`src/rtl/usb_pkg.sv`:
```
// Shared types and defaults for the USB receive datapath.
// The word struct is sized for the widest supported word; narrower instances zero-fill it.
package usb_pkg;

   localparam int unsigned UsbRxWidth = 64;
   localparam int unsigned UsbRxCntW  = $clog2(UsbRxWidth + 1);

   typedef enum logic [0:0] {
      IDLE,
      RECV
   } rx_state_t;

   typedef struct packed {
      logic [UsbRxWidth-1:0] data;
      logic [UsbRxCntW-1:0]  bit_count;
      logic                  last;
   } rx_word_t;

endpackage

```
`src/rtl/rx_word_buffer.sv`:
```
// Single-entry output register with valid/ready handshake.
// A load while a word is held and not being accepted overwrites it and pulses ovf_strobe.
module rx_word_buffer
   import usb_pkg::*;
(
   input  logic     clock,
   input  logic     rst_L,
   input  logic     load,
   input  rx_word_t word_in,
   input  logic     out_ready,
   output rx_word_t word_out,
   output logic     out_valid,
   output logic     ovf_strobe
);

   rx_word_t word_q;
   logic     valid_q;

   always_comb begin
      ovf_strobe = load && valid_q && !out_ready;
   end

   always_ff @(posedge clock or negedge rst_L) begin
      if (!rst_L) begin
         word_q  <= '0;
         valid_q <= 1'b0;
      end else if (load) begin
         word_q  <= word_in;
         valid_q <= 1'b1;
      end else if (valid_q && out_ready) begin
         valid_q <= 1'b0;
      end
   end

   assign word_out  = word_q;
   assign out_valid = valid_q;

endmodule

```
`src/rtl/usb_rx_deserializer.sv`:
```
// Collects the unstuffed LSB-first USB bit stream into parallel words.
// The first received bit of each word lands in bit 0; words leave through rx_word_buffer.
module usb_rx_deserializer
   import usb_pkg::*;
#(
   parameter int unsigned WIDTH = UsbRxWidth,
   parameter int unsigned CW    = $clog2(WIDTH + 1)
) (
   input  logic             clock,
   input  logic             rst_L,
   input  logic             start,
   input  logic             bit_in,
   input  logic             bit_valid,
   input  logic             eop,
   input  logic             out_ready,
   output logic [WIDTH-1:0] data_out,
   output logic [CW-1:0]    bit_count,
   output logic             out_valid,
   output logic             out_last,
   output logic             overflow,
   output logic             busy
);

   rx_state_t        state_q, state_d;
   logic [CW-1:0]    cnt_q, cnt_d, cnt_nx;
   logic [WIDTH-1:0] asm_q, asm_d, asm_tmp;
   logic             ovf_q, ovf_d;
   logic             load;
   logic             ovf_strobe;
   rx_word_t         word_d, word_q;

   always_comb begin
      state_d = state_q;
      cnt_d   = cnt_q;
      asm_d   = asm_q;
      asm_tmp = asm_q;
      cnt_nx  = cnt_q;
      load    = 1'b0;
      word_d  = '0;
      if (start) begin
         // Start wins over everything, including a bit arriving in the same cycle.
         state_d = RECV;
         cnt_d   = '0;
         asm_d   = '0;
      end else if (state_q == RECV) begin
         if (bit_valid) begin
            for (int unsigned i = 0; i < WIDTH; i++) begin
               if (cnt_q == CW'(i)) asm_tmp[i] = bit_in;
            end
            cnt_nx = cnt_q + CW'(1);
         end
         if (cnt_nx == CW'(WIDTH)) begin
            load                     = 1'b1;
            word_d.data[WIDTH-1:0]   = asm_tmp;
            word_d.bit_count[CW-1:0] = cnt_nx;
            word_d.last              = eop;
            cnt_d                    = '0;
            asm_d                    = '0;
         end else if (eop) begin
            load                     = 1'b1;
            word_d.data[WIDTH-1:0]   = asm_tmp;
            word_d.bit_count[CW-1:0] = cnt_nx;
            word_d.last              = 1'b1;
            cnt_d                    = '0;
            asm_d                    = '0;
         end else begin
            cnt_d = cnt_nx;
            asm_d = asm_tmp;
         end
         if (eop) state_d = IDLE;
      end
      ovf_d = start ? 1'b0 : (ovf_q | ovf_strobe);
   end

   always_ff @(posedge clock or negedge rst_L) begin
      if (!rst_L) begin
         state_q <= IDLE;
         cnt_q   <= '0;
         asm_q   <= '0;
         ovf_q   <= 1'b0;
      end else begin
         state_q <= state_d;
         cnt_q   <= cnt_d;
         asm_q   <= asm_d;
         ovf_q   <= ovf_d;
      end
   end

   rx_word_buffer u_buf (
      .clock      (clock),
      .rst_L      (rst_L),
      .load       (load),
      .word_in    (word_d),
      .out_ready  (out_ready),
      .word_out   (word_q),
      .out_valid  (out_valid),
      .ovf_strobe (ovf_strobe)
   );

   assign data_out  = word_q.data[WIDTH-1:0];
   assign bit_count = word_q.bit_count[CW-1:0];
   assign out_last  = word_q.last;
   assign overflow  = ovf_q;
   assign busy      = (state_q == RECV);

endmodule
```
`config.mk`:
```
export PLATFORM = asap7
export DESIGN_NAME = usb_rx_deserializer
export DESIGN_NICKNAME = d
export VERILOG_FILES = /design/src/rtl/usb_pkg.sv /design/src/rtl/rx_word_buffer.sv /design/src/rtl/usb_rx_deserializer.sv
export SDC_FILE = /design/constraint.sdc
export NUM_CORES = 1
export LEC_CHECK = 0
export BUFFER_PORTS_ARGS = -buffer_cell BUFx2_ASAP7_75t_R
export CAP_MARGIN = 0
export CORE_MARGIN = 1.5
export CORE_UTILIZATION = 55
export CORNER = TC
export CTS_CLUSTER_DIAMETER = 5
export CTS_CLUSTER_SIZE = 28
export DETAILED_ROUTE_END_ITERATION = 10
export PLACE_DENSITY_LB_ADDON = 0.25
export SLEW_MARGIN = 20
export SYNTH_ARGS = -nofsm -noshare
export SYNTH_HDL_FRONTEND = slang
export SYNTH_HIERARCHICAL = 1
export SYNTH_MINIMUM_KEEP_SIZE = 0
export SYNTH_SLANG_ARGS = --single-unit
```
`constraint.sdc`:
```
# times in ps, capacitances in fF
create_clock -name clock -period 380 [get_ports clock]
set_clock_uncertainty 15 [all_clocks]
set_input_delay 57 -clock clock [delete_from_list [all_inputs] [get_ports clock]]
set_output_delay 57 -clock clock [all_outputs]
set_load 2 [all_outputs]
```
After elaboration in Yosys (flattened, before gate mapping) --
Index checks and enable logic that the tools add are counted.
Storage, ports and cells: output and inout bits 75, flip-flop bits (word level) 146, input bits 7, word-level logic and storage cells 171
Cells by class: bitwise logic cells 1, multiplexer cells 90, reductions and logical operators 7, add/subtract/negate cells 1, eq/ne operators 64
Operators by type and width (count):
- two-way mux 64 bit | 5
- two-way mux 72 bit | 4
- == test 7 x 6 -> 1 bit (second input constant) | 32
- == test 7 x 5 -> 1 bit (second input constant) | 16
- two-way mux 1 bit | 74
- == test 7 x 4 -> 1 bit (second input constant) | 8
- two-way mux 7 bit | 7
- == test 7 x 3 -> 1 bit (second input constant) | 4
- == test 7 x 2 -> 1 bit (second input constant) | 2
- adder 7 x 1 -> 7 bit (second input constant) | 1
- == test 7 x 1 -> 1 bit (second input constant) | 1
- == test 7 bit (second input constant) | 1
- zero test 7 bit | 1
- nonzero test 2 bit | 2
- logical AND 1 bit | 3
- zero test 1 bit | 1
- bitwise OR 1 bit | 1

Logic depth before layout (Yosys ltp) --
Gate-level depths: netlist of the first run.
word-level depth 12, mapped depth 12, gate-level depth less buffers 8

Modules after synthesis --
Netlist of the first run, hierarchy kept.
Modules (own cells, without submodules):
- usb_rx_deserializer | instances 1, seq. area each 27.673 µm², area each 74.241 µm², cells an instance 584
- rx_word_buffer | instances 1, seq. area each 27.673 µm², area each 47.677 µm², cells an instance 310

Least setup slack after synthesis of the first run --
No wires, ideal clock.
path kind reg-to-reg, from reg cnt_q[1], to reg ovf_q, in the netlist overflow, setup time 18.8 ps, clock period less this slack 424.1 ps, slack -44.1 ps, required time 346.2 ps, arrival time 390.3 ps, buffers on the path 4, stages on the path, launching flop included 13, cell sequence DFFASRHQNx1 > BUFx3 > NOR2x1 > AND3x1 > AO32x1 > AND2x2 > OAI21x1 > INVx3 > BUFx3 > BUFx4f > BUFx4f > AND2x2 > OA21x2
On the way: longest elaborated chain between the ends 12
Ends and longest elaborated chain:
- from (decl) | RTL line usb_rx_deserializer.sv:25 | logic [CW-1:0] cnt_q, cnt_d, cnt_nx;
- from (signal assigned) | RTL line usb_rx_deserializer.sv:83 | cnt_q <= cnt_d;
- adder 7 x 1 -> 7 bit | RTL line usb_rx_deserializer.sv:50 | cnt_nx = cnt_q + CW'(1);
- two-way mux 7 bit (*) | RTL line usb_rx_deserializer.sv:46 | if (bit_valid) begin
- two-way mux 7 bit (*) | RTL line usb_rx_deserializer.sv:45 | end else if (state_q == RECV) begin
- two-way mux 7 bit (*) | RTL line usb_rx_deserializer.sv:40 | if (start) begin
- == test 7 bit (*) | RTL line usb_rx_deserializer.sv:52 | if (cnt_nx == CW'(WIDTH)) begin
- two-way mux 1 bit (*) | RTL line usb_rx_deserializer.sv:52
- two-way mux 1 bit (*) | RTL line usb_rx_deserializer.sv:45
- two-way mux 1 bit (*) | RTL line usb_rx_deserializer.sv:40
- net load | RTL line usb_rx_deserializer.sv:28 | logic load;
- logical AND 1 bit (*) (2 in series) | RTL line rx_word_buffer.sv:20 | ovf_strobe = load && valid_q && !out_ready;
- net ovf_strobe | RTL line usb_rx_deserializer.sv:29 | logic ovf_strobe;
- bitwise OR 1 bit (*) | RTL line usb_rx_deserializer.sv:72 | ovf_d = start ? 1'b0 : (ovf_q | ovf_strobe);
- two-way mux 1 bit (*) | RTL line usb_rx_deserializer.sv:72
- net ovf_d | RTL line usb_rx_deserializer.sv:27 | logic ovf_q, ovf_d;
- to (signal assigned) | RTL line usb_rx_deserializer.sv:85 | ovf_q <= ovf_d;
- to (decl) | RTL line usb_rx_deserializer.sv:27
Mark *: on every way through the listed nets, which the timed path passes. The rest lies on a longest branch. The select of a mux whose other input is x is not followed. A chain may end at the register's enable or synchronous reset.

==> qor.txt, run 1 <==
Peak supply drop - 2.59 mV
FF-to-FF Start - cnt_q[2]
CTS sink cnt - 146
Final setup fails - 0
DR vias/cell - 7.01
Fill cells - 1225
FFs w/ async S/R, synth - 100%
Starting DRT DRC Count - 344
Multi-input gate area - 54.4 um2
Reg2Reg Setup Slack - 9 ps
Cell taking the most area after synthesis - DFFASRHQNx1
Predominant post-synthesis flop cell - DFFASRHQNx1
Die Wd - 17.9 um
Tightest Pin Transition - 161 ps
Die area - 320 um2
Synth Cell Area - 122 um2
R2R cell count - 9
Die Span Y - 17.9 um
Top cells by area, synth - DFFASRHQNx1 45%, NOR2x1 10%, AO21x1 6.0%, AO21x2 5.5%, OA211x2 5.1%
Crit. Startpoint - cnt_q[2]
Hold Violations, Final - 0
Slew Limit Fails - 0
Number of cell rows - 54
H-Tree Level Count - 4
Worst R2R End - u_buf/word_out[11]
Max Clk Rate - 2690 MHz
Critical path required time - 443 ps
Worst setup EP type - flop
Root buffer cell - BUFx4
CTS tree - done
Min Tclk post-route - 371 ps
Count of different cell masters after synthesis - 29
Largest net degree at the start of global routing - 83
Detailed Place HPWL - 1680 um
Outcome - complete, no violations
Placed insts - 1207
Share of post-route cells with drive strength above 1 - 30.6%
Total number of vias - 8747
First-pass GRT wire length - 3890 um
Num ports - 82
Setup crit end - u_buf/word_out[11]
# port buffers - 81
Worst setup SP type - flop
Total grt overflow - 0
Post-DRT Antenna Nets - 0
Yosys warns - 33
Adder-cell area share of the yosys netlist - 0%
Power Density - 5240 nW/um2
Register area - 55.3 um2
Commonest cells after routing, fill and taps aside - 146 x DFFASRHQNx1, 146 x TIEHIx1, 142 x NOR2x1
Vias in the first global route - 7621
Non-filler cells, final - 1248
DR pass1 iterations - 5
Synth Instances - 894
Setup TNS - 0 ps
Combinational family with the most area after synthesis - compound AO/OA/AOI/OAI gates
Static leakage - 115 nW
Sequential-to-total area share from yosys stat - 45.4%
Synth top area share - 45.4%
Crit Path Max Fanout - 25
Syn Area/Cell - 0.136 um2
Bufs on Longest Clock Path - 2
Unrepaired setup endpoints after global routing - no
Final GP Congestion - 0.579
Final cell utilization of the core - 65.1%
Period utilisation layout - 97.8%
Compound-gate portion of the synthesized area - 23.8%
Clock transition at path regs - 16 ps
WL per Instance - 1.97 um
Relative slew slack - 49.6%
GRT Util Overall - 9.22%
Overall routed net length - 2460 um
Crit path DAT - 435 ps
Fin nets - 1134
Starting Density - 56.3%
Hold Crit Class - in -> reg
Number of synthesized register bits - 146
Crit Path Class - reg -> reg
Number of diodes - 0
Clock Latency Late Sink - 85 ps
Max cap viols - 0
Simple logic cell fraction of the synthesized area - 20.6%
Syn-to-layout area delta - 15.7%
Xor/xnor share of the synthesized area - 0.132%
TritonCTS Buffers - 17
Drt drc - 0
Core Area - 217 um2
## where the power goes
| group | internal, mW | switching, mW |
|---|---|---|
| clock network | 0.212 | 0.198 |
| registers | 0.249 | 0.00216 |
| logic | 0.0192 | 0.0587 |
## cell usage after synthesis (10+ instances only)
cell type,number
AO32x1,14
NOR2x1,144
AO21x1,83
OR3x1,21
AND2x2,28
NAND2x1,43
AO21x2,66
DFFASRHQNx1,146
OA211x2,53
OR2x2,22
OAI22x1,24
BUFx2,40
AND3x1,17
OAI21x1,10
INVx1,125
## critical path: stages, from the launching register on
cell,delay (ps)
DFFASRHQNx1,72
OR3x1,41
OA31x2,26
AO32x1,33
AND2x2,24
OAI21x1,24
INVx5,16
BUFx6f,29
OA211x2,50
AO21x2,25
## through the flow
| step | cell area (um2) | worst slack, ps | power, mW | hold WS (ps) |
|---|---|---|---|---|
| global placement | 135 | 19.5 | 0.334 | 41.2 |
| detailed placement | 135 | 14.4 | 0.334 | 41.9 |
| CTS | 141 | 8.57 | 0.741 | 1.43 |
| global route | 141 | 0.555 | 0.761 | 0.736 |
| floorplan | 129 | -23.1 | 0.322 | 20.8 |
| finish | 141 | 8.53 | 0.740 | 2.94 |
## metal layers
layer,global-route usage (%),wire length (um)
M2,22.5,925
M6,0,0
M7,0,0
M4,2.85,274
M3,18.0,1210
M5,1.84,49
## cell families after synthesis
| logic type | after synthesis |
|---|---|
| other | 2 |
| buffers and inverters | 189 |
| and+or+nand+nor | 285 |
| xor gates and xnor gates | 1 |
| AOI/OAI and AO/OA | 271 |
| DFF | 146 |
## worst min-delay path by stage
stage	slack, ps	from	end	cells after the start
after CTS	1	eop	u_buf/word_out[0]	3
after global routing	0.7	out_ready	u_buf/out_valid	4
after global placement	41	asm_q[15]	asm_q[15]	1
after detailed placement	42	asm_q[1]	asm_q[1]	1
after floorplan	21	rst_L	asm_q[0]	0
final	3	out_ready	u_buf/out_valid	4
## what timing repair did
item / CTS / global route
setup buffers: 0 / 2
hold buffers: 7 / 0
endpoints found under the setup margin: 0 / 23
resized for setup: 0 / 3
endpoints found under the hold margin: 54 / 0
## final cells by class
type / instances / area share [%]
Clock buffer: 18 / 2.51
Clock inverter: 14 / 1.06
Inverter: 126 / 3.95
Multi-Input combinational cell: 557 / 38.6
Sequential cell: 146 / 39.2
Tap cell: 108 / 2.23
Tie cell: 146 / 4.53
Timing Repair Buffer: 133 / 7.88
## registers in the layout, indices dropped and copies added, names as in the netlist
signal and count:
overflow 1, u_buf/word_out 72, cnt_q 7, busy 1, u_buf/out_valid 1, asm_q 64
(Power assumes the default switching activity.)
==> run 2, diff against run 1 <==
--- a/config.mk
+++ b/config.mk
@@ -9,2 +9,3 @@
 export CAP_MARGIN = 0
+export CORE_ASPECT_RATIO = 1.1
 export CORE_MARGIN = 1.5
==> constraint.sdc (replaced) <==
# times in ps, capacitances in fF
create_clock -name clock -period 380 [get_ports clock]
set_clock_uncertainty 15 [all_clocks]
set_input_delay 38 -clock clock [delete_from_list [all_inputs] [get_ports clock]]
set_output_delay 38 -clock clock [all_outputs]
set_load 2 [all_outputs]
==> run 2 against run 1 <==
Global-route usage increased by 0.32 points. Routed wire length increased by 2.8%. Sequential power about the same. Final cell count increased by 1.2%. Non-clock buffer count increased by 11. Register-to-register slack got worse by 6 ps. Critical path type unchanged. Highest routed layer unchanged. Fmax decreased by 1.5%. Total power increased by 1.7%. Sequential share of layout area decreased by 0.33 points.
==> qor.txt, run 2 (synthesis gave the netlist of run 1 again) <==
Power consumption - 0.752 mW (+1.7%)
Share of post-route cells with drive strength above 1 - 31.2% (+0.54 points)
Core Area - 218 um2 (+0.57%)
Power Density - 5290 nW/um2 (+0.81%)
Commonest cells after routing, fill and taps aside - 146 x DFFASRHQNx1, 146 x TIEHIx1, 142 x NOR2x1
Relative slew slack - 36.0% (-14 points)
Hold Violations, Final - 0 (unchanged)
Worst hold-check slack - 4.30 ps (+1.37 ps)
Seq pwr share - 33.5% (-0.5 points)
Reg2Reg Setup Slack - 3 ps (-6 ps)
GRT Util Overall - 9.54% (+0.32 points)
Tightest Pin Transition - 205 ps (+43.6 ps)
Final setup fails - 0 (unchanged)
WL per Instance - 2.00 um (+1.5%)
Post-DRT Antenna Nets - 0 (unchanged)
Int Pwr - 0.510 mW (+6.3%)
Drt drc - 0 (unchanged)
Max Clk Rate - 2650 MHz (-1.5%)
First-pass GRT wire length - 4000 um (+2.8%)
Final cell utilization of the core - 65.3% (+0.18 points)
WL M2 - 921 um (-0.43%)
Syn-to-layout area delta - 16.7%
Static leakage - 116 nW (+1.4%)
Num ports - 82 (unchanged)
Clock transition at path regs - 15 ps (about the same)
Share of total power in the clock network - 55.9% (+0.5 points)
Vias in the first global route - 7883 (+3.4%)
Overall routed net length - 2520 um (+2.8%)
Peak supply drop - 2.92 mV (+13%)
Total grt overflow - 0 (unchanged)
CP cell instances - OR2x2, OA31x2, AO32x1, AND2x2, OAI21x1, INVx5, BUFx6f, BUFx4f, NOR2x1, AO21x2
Routed wl M3 - 1290 um (+6.6%)
Largest net degree at the start of global routing - 73 (-12%)
Fill cells - 1208 (-1.4%)
Crit path DAT - 427 ps (-7 ps)
Sw Pwr - 0.241 mW (-7.0%)
Fin nets - 1145 (+0.97%)
Root buffer cell - BUFx4
Worst R2R End - u_buf/word_out[65]
Setup TNS - 0 ps (unchanged)
Hold EP - u_buf/word_out[0]
# port buffers - 81 (unchanged)
Crit path max-delay family - compound AO/OA/AOI/OAI gates
H-Tree Level Count - 4 (unchanged)
Die Wd - 17.2 um (-3.9%)
Total number of vias - 8838 (+1.0%)
CTS sink cnt - 146 (unchanged)
Slowest stage delay, CP - 82 ps (+10 ps)
Die area - 320 um2 (about the same)
Hold Path Stages - 4 (unchanged)
Detailed Place HPWL - 1750 um (+3.8%)
Die Span Y - 18.6 um (+4.1%)
Logic gate share of total power - 10.7% (+0.2 points)
Starting Density - 56.0% (-0.32 points)
R2R cell count - 10 (+1)
Switching Fraction - 32.1% (-3.0 points)
Max FFs per register - 72 (unchanged)
Number of cell rows - 57 (+5.6%)
FF-to-FF Start - cnt_q[1]
CP bufs+invs - 3 (+1)
Critical path required time - 430 ps (-13 ps)
Number of diodes - 0 (unchanged)
CTS tree - done
Starting DRT DRC Count - 270 (-22%)
Worst setup SP type - flop
Crit Path Max Fanout - 21 (-16%)
Period utilisation layout - 99.2% (+1.5 points)
Slew Limit Fails - 0 (unchanged)
Slowest library cell on the worst path - DFFASRHQNx1
Outcome - complete, no violations
Worst setup EP type - flop
DR pass1 iterations - 4 (-1)
Clock Latency Late Sink - 85 ps (about the same)
Hold Crit Class - in -> reg
Pre-CTS setup slack - 5.55 ps (-8.88 ps)
Max cap viols - 0 (unchanged)
Post-route setup slack - 2.98 ps (-5.54 ps)
Min Tclk post-route - 377 ps (+5.54 ps)
Bufs on Longest Clock Path - 2 (unchanged)
Min-delay src - eop
WL M4 - 262 um (-4.4%)
Final GP Congestion - 0.590 (+1.8%)
Crit Path Class - reg -> reg
DR vias/cell - 7.00 (-0.16%)
TritonCTS Buffers - 17 (unchanged)
## run 2: changes by cell type in the layout (fill, tap and decap cells not counted), sizes merged
| cell | change |
|---|---|
| BUF | +16 |
| INV | -7 |
## run 2: power by group through the flow
stage          clock (mW)  combinational [mW]  sequential (mW)
2_1_floorplan           0              0.0645            0.257
3_3_place_gp            0              0.0763            0.258
3_5_place_dp            0              0.0763            0.258
4_1_cts             0.422              0.0785            0.252
5_1_grt             0.437              0.0847            0.251
6_report            0.420              0.0804            0.251
## run 2: cell type report
class,instances,area [um2],share of cell area [%]
clock buffer,23,4.34,3.05
clock inverter,7,0.787,0.554
sequential,146,55.3,38.9
multi-input combinational,557,54.4,38.3
tie,146,6.39,4.49
inverter,126,5.57,3.92
timing repair buffer,144,12.0,8.46
tap,114,3.32,2.34
## run 2: repair_timing
action,CTS,global route
hold buffers,12,0
pin swaps,0,1
resized for setup,0,2
hold endpoints to repair,152,0
setup buffers,1,5
setup endpoints to repair,1,19
## run 2: worst max-delay path by stage
| stage | startpoint | end | slack [ps] | cells after the start |
|---|---|---|---|---|
| after global routing | cnt_q[1] | u_buf/word_out[65] | -1 | 10 |
| after global placement | cnt_q[2] | u_buf/word_out[59] | 13 | 10 |
| after detailed placement | cnt_q[2] | u_buf/word_out[41] | 6 | 10 |
| after floorplan | cnt_q[0] | u_buf/word_out[10] | -23 | 12 |
| final | cnt_q[1] | u_buf/word_out[65] | 3 | 10 |
| after CTS | cnt_q[3] | u_buf/word_out[40] | 4 | 10 |
## run 2: per-layer routing
| layer | track usage, % | vias up | part of all wire, % |
|---|---|---|---|
| M7 | 0 | - | 0 |
| M6 | 0 | 0 | 0 |
| M5 | 1.98 | 0 | 2.1 |
| M4 | 2.35 | 88 | 10 |
| M3 | 20.0 | 615 | 51 |
| M2 | 22.1 | 4848 | 37 |
| M1 | - | 3287 | - |
## run 2: worst reg2reg max path, stage by stage, from the launching register on
cell         delay (ps)
DFFASRHQNx1          82
OR2x2                38
OA31x2               25
AO32x1               33
AND2x2               23
OAI21x1              26
INVx5                21
BUFx6f               31
BUFx4f               34
NOR2x1               13
AO21x2               17
## run 2: stage by stage
step / area (um2) / cells
after CTS: 142 / 1258
after floorplan: 129 / 1038
after global routing: 142 / 1263
after global placement: 136 / 1215
after detailed placement: 136 / 1215
final: 142 / 1263
